This run uses the IHP SG13G2 PDK with a modified .lib file. The gates' delay, capacitance and power values were changed, so the results differ from those of the original IHP SG13G2. The other PDK files (.lef, .gds, wire RC) are unchanged.

===== src/rtl/mul_ctrl.sv =====
// Controller for a repeated-addition multiplier: loads A and B, then repeats P<=P+A, B<=B-1
// until the datapath reports B==0. A watchdog on the loop count parks the FSM in ERR.
module mul_ctrl #(
   parameter int unsigned CNT_W    = 8,
   parameter int unsigned MAX_ITER = 255
) (
   input  logic             clk,
   input  logic             rst_n,
   input  logic             start,
   input  logic             abort,
   input  logic             din_valid,
   input  logic             eqz,
   output logic             ldA,
   output logic             ldB,
   output logic             clrP,
   output logic             ldP,
   output logic             decB,
   output logic             busy,
   output logic             done,
   output logic             err,
   output logic [CNT_W-1:0] iter_cnt
);

   localparam logic [2:0] S_IDLE   = 3'd0;
   localparam logic [2:0] S_LOAD_A = 3'd1;
   localparam logic [2:0] S_LOAD_B = 3'd2;
   localparam logic [2:0] S_CHECK  = 3'd3;
   localparam logic [2:0] S_ADD    = 3'd4;
   localparam logic [2:0] S_DONE   = 3'd5;
   localparam logic [2:0] S_ERR    = 3'd6;

   localparam logic [CNT_W-1:0] MAX_CNT = CNT_W'(MAX_ITER);

   logic [2:0]       state_q;
   logic [2:0]       state_d;
   logic [CNT_W-1:0] iter_d;
   logic [CNT_W-1:0] iter_inc;
   logic             busy_d;
   logic             done_d;
   logic             err_d;

   assign iter_inc = iter_cnt + CNT_W'(1);

   // State, counter and status registers; status flags follow the next state so they
   // line up with the state they describe.
   always_ff @(posedge clk or negedge rst_n) begin
      if (!rst_n) begin
         state_q  <= S_IDLE;
         iter_cnt <= '0;
         busy     <= 1'b0;
         done     <= 1'b0;
         err      <= 1'b0;
      end else begin
         state_q  <= state_d;
         iter_cnt <= iter_d;
         busy     <= busy_d;
         done     <= done_d;
         err      <= err_d;
      end
   end

   // Next state and datapath strobes; strobes are decoded from the current state.
   always_comb begin
      state_d = state_q;
      iter_d  = iter_cnt;
      ldA     = 1'b0;
      ldB     = 1'b0;
      clrP    = 1'b0;
      ldP     = 1'b0;
      decB    = 1'b0;

      case (state_q)
         S_IDLE: begin
            if (start) begin
               state_d = S_LOAD_A;
               iter_d  = '0;
            end
         end
         S_LOAD_A: begin
            ldA = din_valid;
            if (din_valid) state_d = S_LOAD_B;
         end
         S_LOAD_B: begin
            ldB  = din_valid;
            clrP = din_valid;
            if (din_valid) state_d = S_CHECK;
         end
         S_CHECK: begin
            state_d = eqz ? S_DONE : S_ADD;
         end
         S_ADD: begin
            ldP     = 1'b1;
            decB    = 1'b1;
            iter_d  = iter_inc;
            state_d = (iter_inc == MAX_CNT) ? S_ERR : S_CHECK;
         end
         S_DONE: begin
            state_d = S_IDLE;
         end
         S_ERR: begin
            if (start) begin
               state_d = S_LOAD_A;
               iter_d  = '0;
            end
         end
         default: begin
            state_d = S_IDLE;
         end
      endcase

      // Abort wins over everything and freezes the iteration count.
      if (abort) begin
         state_d = S_IDLE;
         iter_d  = iter_cnt;
         ldA     = 1'b0;
         ldB     = 1'b0;
         clrP    = 1'b0;
         ldP     = 1'b0;
         decB    = 1'b0;
      end

      busy_d = (state_d != S_IDLE);
      done_d = (state_d == S_DONE);
      err_d  = (state_d == S_ERR);
   end

endmodule


===== config.mk =====
export PLATFORM = ihp-sg13g2
export DESIGN_NAME = mul_ctrl
export DESIGN_NICKNAME = d
export VERILOG_FILES = /design/src/rtl/mul_ctrl.sv
export SDC_FILE = /design/constraint.sdc
export NUM_CORES = 1
export LEC_CHECK = 0
export ABC_CLOCK_PERIOD_IN_PS = 3200
export BUFFER_PORTS_ARGS = -buffer_cell sg13g2_buf_2
export CORE_AREA = 20 20 83 86
export CTS_BUF_LIST = sg13g2_buf_16
export DETAILED_ROUTE_END_ITERATION = 10
export DIE_AREA = 0 0 103 106
export LIB_FILES = /design/modified/sg13g2_stdcell_typ_1p20V_25C.lib
export SYNTH_ARGS = -nofsm -noshare
export SYNTH_HDL_FRONTEND = slang
export SYNTH_SLANG_ARGS = --single-unit

===== constraint.sdc =====
create_clock -name clk -period 3.2 [get_ports clk]
set_input_delay 0.64 -clock clk [delete_from_list [all_inputs] [get_ports clk]]
set_output_delay 0.64 -clock clk [all_outputs]
set_load 0.02 [all_outputs]

===== ihp-sg13g2_excerpts/config.mk =====
# From ihp-sg13g2/config.mk (excerpt)
# The design's config.mk overrides what is set with ?=.
export DONT_USE_CELLS += \
sg13g2_lgcp_1 \
sg13g2_sighold \
sg13g2_slgcp_1 \
sg13g2_dfrbp_2
export MIN_ROUTING_LAYER    ?= Metal2
export MAX_ROUTING_LAYER    ?= Metal5

===== ihp-sg13g2_excerpts/tech.lef =====
# From ihp-sg13g2/lef/sg13g2_tech.lef (excerpt)
LAYER Metal1
  TYPE ROUTING ;
  DIRECTION HORIZONTAL ;
  PITCH 0.42 ;
  WIDTH 0.16 ;
END Metal1
LAYER Metal2
  TYPE ROUTING ;
  DIRECTION VERTICAL ;
  PITCH 0.48 ;
  WIDTH 0.20 ;
END Metal2
LAYER Metal3
  TYPE ROUTING ;
  DIRECTION HORIZONTAL ;
  PITCH 0.42 ;
  WIDTH 0.20 ;
END Metal3
LAYER Metal4
  TYPE ROUTING ;
  DIRECTION VERTICAL ;
  PITCH 0.48 ;
  WIDTH 0.20 ;
END Metal4
LAYER Metal5
  TYPE ROUTING ;
  DIRECTION HORIZONTAL ;
  PITCH 0.42 ;
  WIDTH 0.20 ;
END Metal5
# From ihp-sg13g2/lef/sg13g2_stdcell.lef (excerpt)
SITE CoreSite
  CLASS CORE ;
  SIZE 0.48 BY 3.78 ;
END CoreSite

===== ihp-sg13g2_excerpts/setRC.tcl =====
# From ihp-sg13g2/setRC.tcl (excerpt)
# Resistance in kohm and capacitance in pF, per um of wire. Final timing uses extracted values instead.
set_layer_rc -layer Metal2 -resistance 2.53519E-03 -capacitance 1.69121E-04
set_layer_rc -layer Metal3 -resistance 1.54329E-03 -capacitance 1.82832E-04
set_layer_rc -layer Metal4 -resistance 6.31424E-04 -capacitance 1.66454E-04
set_layer_rc -layer Metal5 -resistance 6.84051E-04 -capacitance 8.57431E-05
set_wire_rc -signal -resistance 2.07259E-03 -capacitance 1.73072E-04
set_wire_rc -clock -resistance 2.48603E-03 -capacitance 1.44812E-04

===== ihp-sg13g2_excerpts/modified/cells.lib =====
/* modified .lib (not the original values) */
/* Excerpt of the modified library that the flow read. Cells: for some kinds of gate, the type with
   the most total area after synthesis of the first run. Some cells of the worst setup path after
   synthesis of the first run are included. Delay tables are given for some arcs of that path, cut
   to the rows and columns near its slews and loads. The other tables are samples, cut to their
   first index points. Everything else is left out. */
/* /design/modified/sg13g2_stdcell_typ_1p20V_25C.lib (modified) */
library (sg13g2_stdcell_typ_1p20V_25C) {
  delay_model : table_lookup;
  capacitive_load_unit (1,pf);
  leakage_power_unit : "1pW";
  time_unit : "1ns";
  voltage_unit : "1V";
  nom_voltage : 1.2;
  power_lut_template (POWER_7x7ds1) {
    variable_1 : input_transition_time;
    variable_2 : total_output_net_capacitance;
  }
  lu_table_template (TIMING_DELAY_7x7ds1) {
    variable_1 : input_net_transition;
    variable_2 : total_output_net_capacitance;
  }
  power_lut_template (passive_POWER_7x1ds1) {
    variable_1 : input_transition_time;
  }
  cell (sg13g2_a21o_1) {
    area : 12.7008;
    cell_leakage_power : 239.027;
    pin (X) {
      direction : "output";
      function : "((A1*A2)+B1)";
      timing () {
        related_pin : "A1";
        timing_sense : positive_unate;
        timing_type : combinational;
        cell_rise (TIMING_DELAY_7x7ds1) {
          index_1 ("0.0186, 0.0966");
          index_2 ("0.001, 0.0234, 0.039");
          values ( \
            "0.0896533, 0.168121, 0.216975", \
            "0.129474, 0.208079, 0.256911" \
          );
        }
      }
      internal_power () {
        related_pin : "B1";
        rise_power (POWER_7x7ds1) {
          index_1 ("0.0186, 0.0966");
          index_2 ("0.001, 0.0234, 0.039");
          values ( \
            "0.00442166, 0.00471607, 0.00471709", \
            "0.00416978, 0.00441964, 0.00451451" \
          );
        }
      }
    }
    pin (A1) {
      direction : "input";
      capacitance : 0.00271758;
      rise_capacitance : 0.00270998;
      fall_capacitance : 0.00272519;
    }
    pin (A2) {
      direction : "input";
      capacitance : 0.00280734;
      rise_capacitance : 0.00285139;
      fall_capacitance : 0.00276328;
    }
    pin (B1) {
      direction : "input";
      capacitance : 0.00263163;
      rise_capacitance : 0.00269596;
      fall_capacitance : 0.00256731;
    }
  }
  cell (sg13g2_and4_1) {
    area : 14.5152;
    cell_leakage_power : 218.749;
    pin (X) {
      direction : "output";
      function : "(A*B*C*D)";
      timing () {
        related_pin : "A";
        timing_sense : positive_unate;
        timing_type : combinational;
        cell_rise (TIMING_DELAY_7x7ds1) {
          index_1 ("0.0186, 0.0966, 0.174");
          index_2 ("0.001, 0.0234, 0.039");
          values ( \
            "0.112645, 0.194683, 0.239796", \
            "0.142421, 0.225139, 0.270171", \
            "0.166741, 0.250366, 0.295698" \
          );
        }
      }
    }
    pin (A) {
      direction : "input";
      capacitance : 0.00218019;
      rise_capacitance : 0.00216789;
      fall_capacitance : 0.00219249;
    }
    pin (B) {
      direction : "input";
      capacitance : 0.00229613;
      rise_capacitance : 0.00232784;
      fall_capacitance : 0.00226441;
    }
    pin (C) {
      direction : "input";
      capacitance : 0.00229189;
      rise_capacitance : 0.00233217;
      fall_capacitance : 0.00225162;
    }
    pin (D) {
      direction : "input";
      capacitance : 0.00229922;
      rise_capacitance : 0.00234818;
      fall_capacitance : 0.00225025;
    }
  }
  cell (sg13g2_buf_1) {
    area : 7.2576;
    cell_leakage_power : 169.888;
    pin (X) {
      direction : "output";
      function : "A";
      timing () {
        related_pin : "A";
        timing_sense : positive_unate;
        timing_type : combinational;
        cell_rise (TIMING_DELAY_7x7ds1) {
          index_1 ("0.174, 0.3294");
          index_2 ("0.001, 0.0234, 0.039");
          values ( \
            "0.105864, 0.174195, 0.21863", \
            "0.135566, 0.206758, 0.25111" \
          );
        }
      }
    }
    pin (A) {
      direction : "input";
      capacitance : 0.00291977;
      rise_capacitance : 0.00295762;
      fall_capacitance : 0.00288192;
    }
  }
  cell (sg13g2_dfrbpq_1) {
    area : 48.9888;
    cell_leakage_power : 908.718;
    pin (Q) {
      direction : "output";
      function : "IQ";
      timing () {
        related_pin : "CLK";
        timing_sense : non_unate;
        timing_type : rising_edge;
        cell_rise (TIMING_DELAY_7x7ds1) {
          index_1 ("0.0186, 0.0966, 0.174");
          index_2 ("0.001, 0.0234, 0.039");
          values ( \
            "0.146933, 0.208263, 0.24898", \
            "0.18225, 0.24412, 0.284946", \
            "0.206379, 0.268135, 0.308951" \
          );
        }
      }
    }
    pin (CLK) {
      direction : "input";
      capacitance : 0.0034898;
      rise_capacitance : 0.00374138;
      fall_capacitance : 0.00319628;
      internal_power () {
        rise_power (passive_POWER_7x1ds1) {
          index_1 ("0.0186, 0.0966, 0.174");
          values ( \
            "0.00640714, 0.00618309, 0.0061984" \
          );
        }
      }
    }
    pin (D) {
      direction : "input";
      capacitance : 0.00178872;
      rise_capacitance : 0.00177601;
      fall_capacitance : 0.00180145;
    }
    pin (RESET_B) {
      direction : "input";
      capacitance : 0.00640919;
      rise_capacitance : 0.0064217;
      fall_capacitance : 0.00639876;
    }
    ff (IQ,IQN) {
      clear : "RESET_B'";
      clocked_on : "CLK";
      next_state : "D";
    }
  }
  cell (sg13g2_inv_1) {
    area : 5.4432;
    cell_leakage_power : 88.8345;
    pin (Y) {
      direction : "output";
      function : "!(A)";
      timing () {
        related_pin : "A";
        timing_sense : negative_unate;
        timing_type : combinational;
        cell_rise (TIMING_DELAY_7x7ds1) {
          index_1 ("0.0186, 0.0966, 0.174");
          index_2 ("0.001, 0.0234");
          values ( \
            "0.0238551, 0.0984804", \
            "0.0462067, 0.14776", \
            "0.0573728, 0.186795" \
          );
        }
      }
    }
    pin (A) {
      direction : "input";
      capacitance : 0.0030395;
      rise_capacitance : 0.00309435;
      fall_capacitance : 0.00298465;
    }
  }
  cell (sg13g2_nand2b_1) {
    area : 9.072;
    cell_leakage_power : 303.538;
    pin (Y) {
      direction : "output";
      function : "!(!A_N*B)";
    }
    pin (A_N) {
      direction : "input";
      capacitance : 0.00228702;
      rise_capacitance : 0.00231754;
      fall_capacitance : 0.00225651;
    }
    pin (B) {
      direction : "input";
      capacitance : 0.00308588;
      rise_capacitance : 0.00320658;
      fall_capacitance : 0.00296518;
    }
  }
  cell (sg13g2_nand3_1) {
    area : 9.072;
    pin (Y) {
      direction : "output";
      function : "!(A*B*C)";
      timing () {
        related_pin : "C";
        timing_sense : negative_unate;
        timing_type : combinational;
        cell_fall (TIMING_DELAY_7x7ds1) {
          index_1 ("0.0966, 0.174");
          index_2 ("0.001, 0.0234");
          values ( \
            "0.104445, 0.281941", \
            "0.12586, 0.315231" \
          );
        }
      }
    }
    pin (A) {
      direction : "input";
      capacitance : 0.00293737;
      rise_capacitance : 0.00297405;
      fall_capacitance : 0.00290068;
    }
    pin (B) {
      direction : "input";
      capacitance : 0.00306968;
      rise_capacitance : 0.00317721;
      fall_capacitance : 0.00296215;
    }
    pin (C) {
      direction : "input";
      capacitance : 0.00303875;
      rise_capacitance : 0.00316226;
      fall_capacitance : 0.00291525;
    }
  }
  cell (sg13g2_nor2_1) {
    area : 7.2576;
    cell_leakage_power : 134.336;
    pin (Y) {
      direction : "output";
      function : "!(A+B)";
      timing () {
        related_pin : "A";
        timing_sense : negative_unate;
        timing_type : combinational;
        cell_rise (TIMING_DELAY_7x7ds1) {
          index_1 ("0.0186, 0.0966");
          index_2 ("0.001, 0.0234, 0.039");
          values ( \
            "0.0545323, 0.224792, 0.341505", \
            "0.0852938, 0.265252, 0.382357" \
          );
        }
      }
      timing () {
        related_pin : "B";
        timing_sense : negative_unate;
        timing_type : combinational;
        cell_rise (TIMING_DELAY_7x7ds1) {
          index_1 ("0.0186, 0.0966");
          index_2 ("0.001, 0.0234, 0.039");
          values ( \
            "0.0460768, 0.218249, 0.33537", \
            "0.0758138, 0.264144, 0.381395" \
          );
        }
      }
    }
    pin (A) {
      direction : "input";
      capacitance : 0.00301027;
      rise_capacitance : 0.00298206;
      fall_capacitance : 0.00303849;
    }
    pin (B) {
      direction : "input";
      capacitance : 0.00288987;
      rise_capacitance : 0.00296284;
      fall_capacitance : 0.00281689;
    }
  }
  cell (sg13g2_o21ai_1) {
    area : 9.072;
    cell_leakage_power : 202.624;
    pin (Y) {
      direction : "output";
      function : "!((A1+A2)*B1)";
      timing () {
        related_pin : "A1";
        timing_sense : negative_unate;
        timing_type : combinational;
        cell_rise (TIMING_DELAY_7x7ds1) {
          index_1 ("0.0186, 0.0966");
          index_2 ("0.001, 0.0234");
          values ( \
            "0.0828835, 0.277297", \
            "0.118232, 0.31748" \
          );
        }
      }
      internal_power () {
        related_pin : "B1";
        rise_power (POWER_7x7ds1) {
          index_1 ("0.0186, 0.0966, 0.174");
          index_2 ("0.001, 0.0234, 0.039");
          values ( \
            "0.00127734, 0.0016647, 0.00165895", \
            "0.00116167, 0.00148667, 0.00151607", \
            "0.0012735, 0.00137757, 0.00148041" \
          );
        }
      }
    }
    pin (A1) {
      direction : "input";
      capacitance : 0.00407958;
      rise_capacitance : 0.00419166;
      fall_capacitance : 0.00396749;
    }
    pin (A2) {
      direction : "input";
      capacitance : 0.00404213;
      rise_capacitance : 0.00426832;
      fall_capacitance : 0.00381593;
    }
    pin (B1) {
      direction : "input";
      capacitance : 0.00388365;
      rise_capacitance : 0.00399254;
      fall_capacitance : 0.00377476;
    }
  }
  cell (sg13g2_or2_1) {
    area : 9.072;
    cell_leakage_power : 164.3;
    pin (X) {
      direction : "output";
      function : "(A+B)";
      timing () {
        related_pin : "A";
        timing_sense : positive_unate;
        timing_type : combinational;
        cell_rise (TIMING_DELAY_7x7ds1) {
          index_1 ("0.0186, 0.0966");
          index_2 ("0.001, 0.0234, 0.039");
          values ( \
            "0.0462207, 0.10032, 0.135935", \
            "0.0766949, 0.131223, 0.166881" \
          );
        }
      }
    }
    pin (A) {
      direction : "input";
      capacitance : 0.00249344;
      rise_capacitance : 0.00248389;
      fall_capacitance : 0.00250297;
    }
    pin (B) {
      direction : "input";
      capacitance : 0.00232009;
      rise_capacitance : 0.00237245;
      fall_capacitance : 0.00226772;
    }
  }
}

The following results are with the modified .lib, not the original.
* Word-level counts from Yosys, hierarchy flattened
Cells that the tools add are included.
Operators by class: add/subtract/negate cells 1, $mul 0, div/mod/pow operators 0, order comparisons 0, eq/ne operators 9, shifts and indexed selects 0, mux-type cells 15, bitwise operators 1, reductions and logical operators 5
Operators with widths (number):
- $pmux W8 S2 | 1
- $mux W3 | 5
- $pmux W3 S5 | 1
- $eq A3 B3 Y1 const B | 4
- $add A8 B1 Y8 const B | 1
- $eq A8 B8 Y1 const B | 1
- $mux W8 | 1
- $mux W1 | 7
- $eq A3 B2 Y1 const B | 2
- $eq A3 B1 Y1 const B | 1
- $logic_not A3 Y1 | 1
- $reduce_and A3 Y1 | 1
- $reduce_bool A3 Y1 | 1
- $ne A2 B1 Y1 const B | 1
- $reduce_bool A2 Y1 | 1
- $reduce_or A2 Y1 | 1
- $not A1 Y1 | 1
Word-level totals: register bits 14, bits in latches 0, bits in writable memories 0, bits in read-only memories 0, input bits 6, output and inout port bits 16, word-level logic and storage cells 36, memories 0

* Depth between registers and ports, before layout
Gate-level depths: netlist of the first run.
depth in word-level cells 6, depth in mapped cells 5, gate-level depth less buffers 4

* Least setup slack after synthesis of the first run
No wires, ideal clock.
path kind input-to-output, start input abort, end output ldB, arrival 1.313 ns, required time 2.560 ns, path slack 1.247 ns, cell stages on the path 4, path buffers 1, cells stage by stage nor2_1 > nand3_1 > nor2_1 > buf_1
On the way: cells in the longest elaborated chain, start to end 1
RTL lines:
- start, declared | line 10 | input logic abort,
- $mux W1
- end, declared | line 14 | output logic ldB,
No other way between the ends.

* Final worst setup path of the first run
start input abort, end output ldB
On the way: cells in the longest elaborated chain, start to end 1
RTL lines:
- $mux W1 | line 112 | if (abort) begin
No other way between the ends.

* The excerpt's cells in the synthesized netlist of the first run
Cells by type:
- dfrbpq_1 | number 14, total area 685.8 um^2
- o21ai_1 | number 11, total area 99.8 um^2
- a21o_1 | number 7, total area 88.9 um^2
- nand2b_1 | number 7, total area 63.5 um^2
- nand3_1 | number 7, total area 63.5 um^2
- nor2_1 | number 6, total area 43.5 um^2
- and4_1 | number 2, total area 29.0 um^2
- buf_1 | number 4, total area 29.0 um^2
- or2_1 | number 3, total area 27.2 um^2
- inv_1 | number 4, total area 21.8 um^2
- other types (13) | number 31, total area 308.4 um^2
- all cells | number 96, total area 1460.6 um^2

* Worst setup path after synthesis of the first run, arc by arc
No wires, ideal clock.
Start of the path: path kind input-to-output, input arrival 0.6400 ns
Arcs:
- nor2_1 | pins A -> Y, transitions fall -> rise, input slew 0.0000 ns, output load 0.0090 pF, cell delay 0.1074 ns, output arrival 0.7474 ns
- nand3_1 | pins C -> Y, transitions rise -> fall, input slew 0.1335 ns, output load 0.0028 pF, cell delay 0.1295 ns, output arrival 0.8769 ns
- nor2_1 | pins B -> Y, transitions fall -> rise, input slew 0.0844 ns, output load 0.0230 pF, cell delay 0.2533 ns, output arrival 1.1302 ns
- buf_1 | pins A -> X, transitions rise -> rise, input slew 0.2676 ns, output load 0.0200 pF, cell delay 0.1832 ns, output arrival 1.3134 ns
At the end point: arrival 1.3134 ns, required time 2.5600 ns, path slack 1.2466 ns

The following results are with the modified .lib, not the original.
==> results of run 1 <==
cell families (layout without fill, tap and decap cells):
family	Yosys count	after routing	synth area share, %
AOI/OAI and AO/OA	23	23	16.15
buffers and inverters	8	34	3.478
DFF	14	14	46.96
and+or+nand+nor	51	51	33.42
critical path: cells and delay by family:
family	cells	cell delay [ps]
AND/OR/NAND/NOR	3	430
buffers and inverters	2	240
through the flow:
stage	power, mW	cell area, um2	instances	hold slack (ps)	util [%]
final	0.3330	1802	122	344.9	47.74
after global routing	0.3462	1802	122	348.0	47.74
after CTS	0.3354	1802	122	341.1	47.74
after detailed placement	0.1770	1666	119	336.1	44.13
after global placement	0.1764	1666	119	330.7	44.13
after floorplan	0.1635	1461	96	370.4	-
metal layers:
| layer | GRT usage [%] | part of all wire (%) |
|---|---|---|
| Metal5 | 0 | 0 |
| Metal4 | 0 | 1.6 |
| Metal3 | 5.530 | 41 |
| Metal2 | 11.17 | 57 |
report_power, final:
group          switching (mW)  internal (mW)  total, mW
sequential            0.00267          0.141      0.144
clock                  0.0556          0.101      0.157
combinational          0.0220         0.0100     0.0321
total                  0.0803          0.252      0.333
cell type report:
class,instances,area (um2),area share (%)
inverters,4,21.77,1.208
clock buffers,3,136.1,7.553
multi-input cells,74,723.9,40.18
repair buffers,27,234.1,12.99
flip-flops and latches,14,685.8,38.07
cells in the final DEF (no fill, tap or decap), types with 4 or more instances in the layout:
cell type	n
nand3_1	7
a21oi_1	4
dfrbpq_1	14
a21o_1	7
buf_1	6
buf_2	21
nand2b_1	7
inv_1	4
nor2_1	6
nand2_1	7
nor4_1	4
nor3_1	4
o21ai_1	11
sequential cells by signal (all words and copies together), names as in the netlist:
register,flops
busy,1
done,1
err,1
iter_cnt,8
state_q,3
how the worst max path moves through the flow:
stage / start / end / slack, ps / depth (start not counted)
finish: abort / ldB / 1260 / 5
global placement: abort / clrP / 1280 / 5
CTS: abort / ldB / 1260 / 5
detailed placement: abort / ldB / 1260 / 5
global route: abort / ldB / 1160 / 5
floorplan: abort / ldB / 1250 / 4
==> flow_summary_export.csv, run 1 <==
group,metric,value,unit
yosys,synth_seq_cells,14,
critical_path,crit_arrival,1300,ps
sta,worst_slack,1256,ps
critical_path,r2r_setup_slack,1770,ps
die,nWellTaps,0,
grt,grt_pass1_wl,4788,um
yosys,synth-seq-area-share,46.96,%
place,io_buffer_count,21,
sta,drv_fanout,0,
critical_path,worstRegToRegCells,5,
yosys,syn-num-nets,102,
sta,fin_skew,1.361,ps
critical_path,cp_cell_sequence,"buf_2, nor2_1, nand3_1, nor2_1, buf_2",
grt,grt_max_degree,9,
route,route.metal4.wl,48,um
sta,finalCritPeriodShare,60.74,%
route,drtPass1Iterations,4,
sta,timing.final.hold_violations,0,
critical_path,max_stage_delay,150,ps
grt,antenna_found_initial,0,
yosys,synth-warning-count,1,
critical_path,required,2560,ps
die,core,3774,um2
min_path,holdPathStages,1,
power,p_leak,284.2,nW
min_path,hold_class,"reg -> reg",
power,irDropWorstVdd,0.0006292,V
clocking,clk_transition_reported_paths,20,ps
die,start_util,38.70,%
critical_path,critical_path_class,"in -> out",
place,gp_congestion,0.4976,
critical_path,path_max_fanout,7,
yosys,syn_inst,96,
grt,gr-total-overflow,0,
flow_run,max_cap_violations,0,
place,pre_cts_ws,1264,ps
critical_path,start_kind,"input pin",
yosys,synth_ff_type,"dfrbpq_1",
min_path,hold_end,"iter_cnt[6]$_DFFE_PN0P_",
sta,tightest_slew,407.3,ps
sta,setup_tns,0,ps
route,vias_per_cell,6.336,
grt,grt_pass1_vias,777,
die,die_width,103,um
yosys,synth_cell_types,23,
sta,report.final.slew_viol_count,0,
yosys,synth.top_cell.area_share,46.96,%
yosys,yosysMostFrequentCell,"dfrbpq_1",
sta,fin_crit,1944,ps
clocking,clock_sinks,14,
route,routed_wirelength,3011,um
clocking,cts_hold_repair.buffers,0,
place,hpwl,2271,um
layout,fillerInstances,228,
yosys,synthTopCellsByArea,"dfrbpq_1 (47%), o21ai_1 (6.8%), a21o_1 (6.1%)",
clocking,cts_buffers,3,
yosys,synth.avg_cell_area,15.21,um2
clocking,cts_setup_buffers,0,
die,die_area,10920,um2
critical_path,critPathSlowestCell,"nor2_1",
yosys,synth_top_area_cell,"dfrbpq_1",
layout,area_growth_syn_to_layout,23.35,%
yosys,synth_area,1461,um2
route,dr_wl_metal3,1235,um
min_path,worstHoldStart,"iter_cnt[6]$_DFFE_PN0P_",
critical_path,rr_endpoint,"iter_cnt[3]$_DFFE_PN0P_",
route,wl_per_cell,24.68,um
route,ant_nets,0,
die,die_h,106,um
clocking,htreeDepth,1,
layout,final_nets,130,
outcome,status,"complete, no violations",
route,wl_metal2,1727,um
route,remaining_drc_errors,0,
layout,drive_above_1_share,21.31,%
power,power.density,184.8,nW/um2
critical_path,critPathCaptureType,"output port",
critical_path,reg2reg_from,"state_q[0]$_DFF_PN0_",
layout,insertedDiodeCount,0,
sta,rsz0062_at_grt,"no",
route,vias,773,
clocking,cts.repair.resized,0,
yosys,yosys-top-cells-count,"dfrbpq_1 (14), o21ai_1 (11)",
sta,setup_viol,0,
clocking,cts_tree,"built",
die,num_rows,16,
sta,max_clock_freq,514.5,MHz
route,first_iter_violations,31,
clocking,cts_root_buf,"buf_16",
clocking,clockBufferDepth,2,
die,ios,22,
sta,slew_headroom,83.76,%
grt,grt.total_usage,3.959,%
clocking,insertion_delay,130,ps
(Power assumes the default switching activity.)
==> run 2: changes to the inputs <==
Settings changed: ABC_CLOCK_PERIOD_IN_PS 3200 to 1750.
Clock period 3.2 ns to 1.75 ns, I/O delays scaled along.
The following results are with the modified .lib, not the original.
==> run 2 against run 1 <==
Flip-flop and latch count stayed put. Critical path type is now reg -> out. First-iteration DRC count is 26% higher. Global-route usage is 0.058 points lower.
==> flow_summary_export.csv, run 2 (same netlist as run 1, synthesis figures left out) <==
group,metric,value,unit
route,route.metal4.wl,76,um
critical_path,critPathCaptureType,"output port",
sta,rsz0062_at_grt,"no",
route,wl_metal2,1516,um
critical_path,crit_arrival,1010,ps
layout,final_nets,131,
route,vias,766,
min_path,hold_class,"reg -> reg",
clocking,cts_root_buf,"buf_16",
min_path,holdPathStages,1,
die,core,3774,um2
die,start_util,38.70,%
route,highest_layer,"Metal4",
sta,drv_fanout,0,
power,internal_power,0.4618,mW
layout,fillerInstances,229,
layout,drive_above_1_share,21.14,%
layout,top_register,"iter_cnt",
clocking,clk_transition_reported_paths,20,ps
sta,setup_tns,0,ps
sta,fin_skew,0.6758,ps
clocking,cts_buffers,3,
route,remaining_drc_errors,0,
sta,max_clock_freq,735.5,MHz
sta,fin_crit,1360,ps
place,hpwl,2263,um
power,p_leak,281.7,nW
layout,mostFrequentLayoutCells,"buf_2 (21), dfrbpq_1 (14), o21ai_1 (11)",
power,power_frac_comb,9.4,%
clocking,cts_tree,"built",
critical_path,critical_path_class,"reg -> out",
grt,grt_max_degree,9,
die,die_width,103,um
power,sw_frac_of_total,24.33,%
route,drtPass1Iterations,4,
grt,grt_pass1_wl,4694,um
sta,finalCritPeriodShare,77.69,%
route,routed_wirelength,2771,um
route,ant_nets,0,
grt,grt.total_usage,3.901,%
die,ios,22,
clocking,cts_setup_buffers,0,
critical_path,path_max_fanout,8,
clocking,clock_sinks,14,
sta,timing.final.hold_violations,0,
layout,insertedDiodeCount,0,
grt,antenna_found_initial,0,
place,io_buffer_count,21,
die,die_area,10920,um2
die,num_rows,16,
power,irDropWorstVdd,0.003205,V
sta,setup_viol,0,
grt,gr-total-overflow,0,
sta,tightest_slew,298.9,ps
place,gp_congestion,0.5010,
power,power.switching,0.1486,mW
layout,area_growth_syn_to_layout,23.85,%
die,nWellTaps,0,
flow_run,max_cap_violations,0,
critical_path,required,1400,ps
sta,hold_ws,339.0,ps
grt,grt_pass1_vias,816,
clocking,clockBufferDepth,2,
die,die_h,106,um
clocking,cts.repair.resized,0,
layout,final_common_cell,"buf_2",
sta,report.final.slew_viol_count,0,
route,wl_per_cell,22.53,um
power,power.density,337.6,nW/um2
critical_path,start_kind,"flip-flop",
clocking,htreeDepth,1,
critical_path,worstRegToRegCells,6,
layout,largest_reg_flops,8,
sta,slew_headroom,88.08,%
clocking,cts_hold_repair.buffers,0,
outcome,status,"complete, no violations",
power,sequentialPowerShare,43.2,%
route,first_iter_violations,39,
layout,reg_top3,"iter_cnt x8, state_q x3",
route,dr_wl_metal3,1178,um
power,p_clk_share,47.4,%
route,vias_per_cell,6.228,
clocking,insertion_delay,130,ps
## run 2: cell count changes in the layout (fill, tap and decap cells not counted), sizes merged
| cell | change |
|---|---|
| buf | +1 |
## run 2: path summary, 6_finish.rpt
check | start | to | slack [ps]
setup / recovery | state_q[2]$_DFF_PN0_ | ldA | 390
hold / removal | iter_cnt[7]$_DFFE_PN0P_ | iter_cnt[7]$_DFFE_PN0P_ | 340
setup reg to reg | state_q[2]$_DFF_PN0_ | iter_cnt[6]$_DFFE_PN0P_ | 480
hold reg to reg | iter_cnt[7]$_DFFE_PN0P_ | iter_cnt[7]$_DFFE_PN0P_ | 340
max in group asynchronous | rst_n | done$_DFF_PN0_ | 940
min in group asynchronous | rst_n | iter_cnt[1]$_DFFE_PN0P_ | 470
## run 2: layout make-up
type	count	area, um2	area share, %
Timing Repair Buffer	28	241.3	13.34
Multi-Input combinational cell	74	723.9	40.02
Clock buffer	3	136.1	7.523
Inverter	4	21.77	1.204
Sequential cell	14	685.8	37.91
## run 2: layer usage
metal	global-route usage, %	vias to the layer above
Metal5	0	-
Metal2	10.85	345
Metal4	0	0
Metal3	5.563	14
Metal1	-	407
## run 2: worst max-delay path, cell delays in order (launching register included)
cell      delay, ps
dfrbpq_1        170
buf_1           140
nor2_1          170
nand2_1         170
nor2_1          110
buf_2           130
## run 2: per-stage QoR
stage               util (%)  cell area [um2]  setup slack [ps]  power [mW]  std cells
global route           47.93             1809             238.6      0.6333        123
detailed placement     44.33             1673             386.5      0.3232        120
CTS                    47.93             1809             378.1      0.6137        123
finish                 47.93             1809             390.4      0.6107        123
global placement       44.33             1673             414.8      0.3224        120
floorplan                  -             1461             376.6      0.2990         96
## run 2: power by group through the flow
| stage | Combinational (mW) | Sequential (mW) | Clock, mW |
|---|---|---|---|
| 2_1_floorplan | 0.0301 | 0.269 | 0 |
| 3_3_place_gp | 0.0567 | 0.266 | 0 |
| 3_5_place_dp | 0.0572 | 0.266 | 0 |
| 4_1_cts | 0.0577 | 0.264 | 0.292 |
| 5_1_grt | 0.0657 | 0.265 | 0.303 |
| 6_report | 0.0572 | 0.264 | 0.290 |
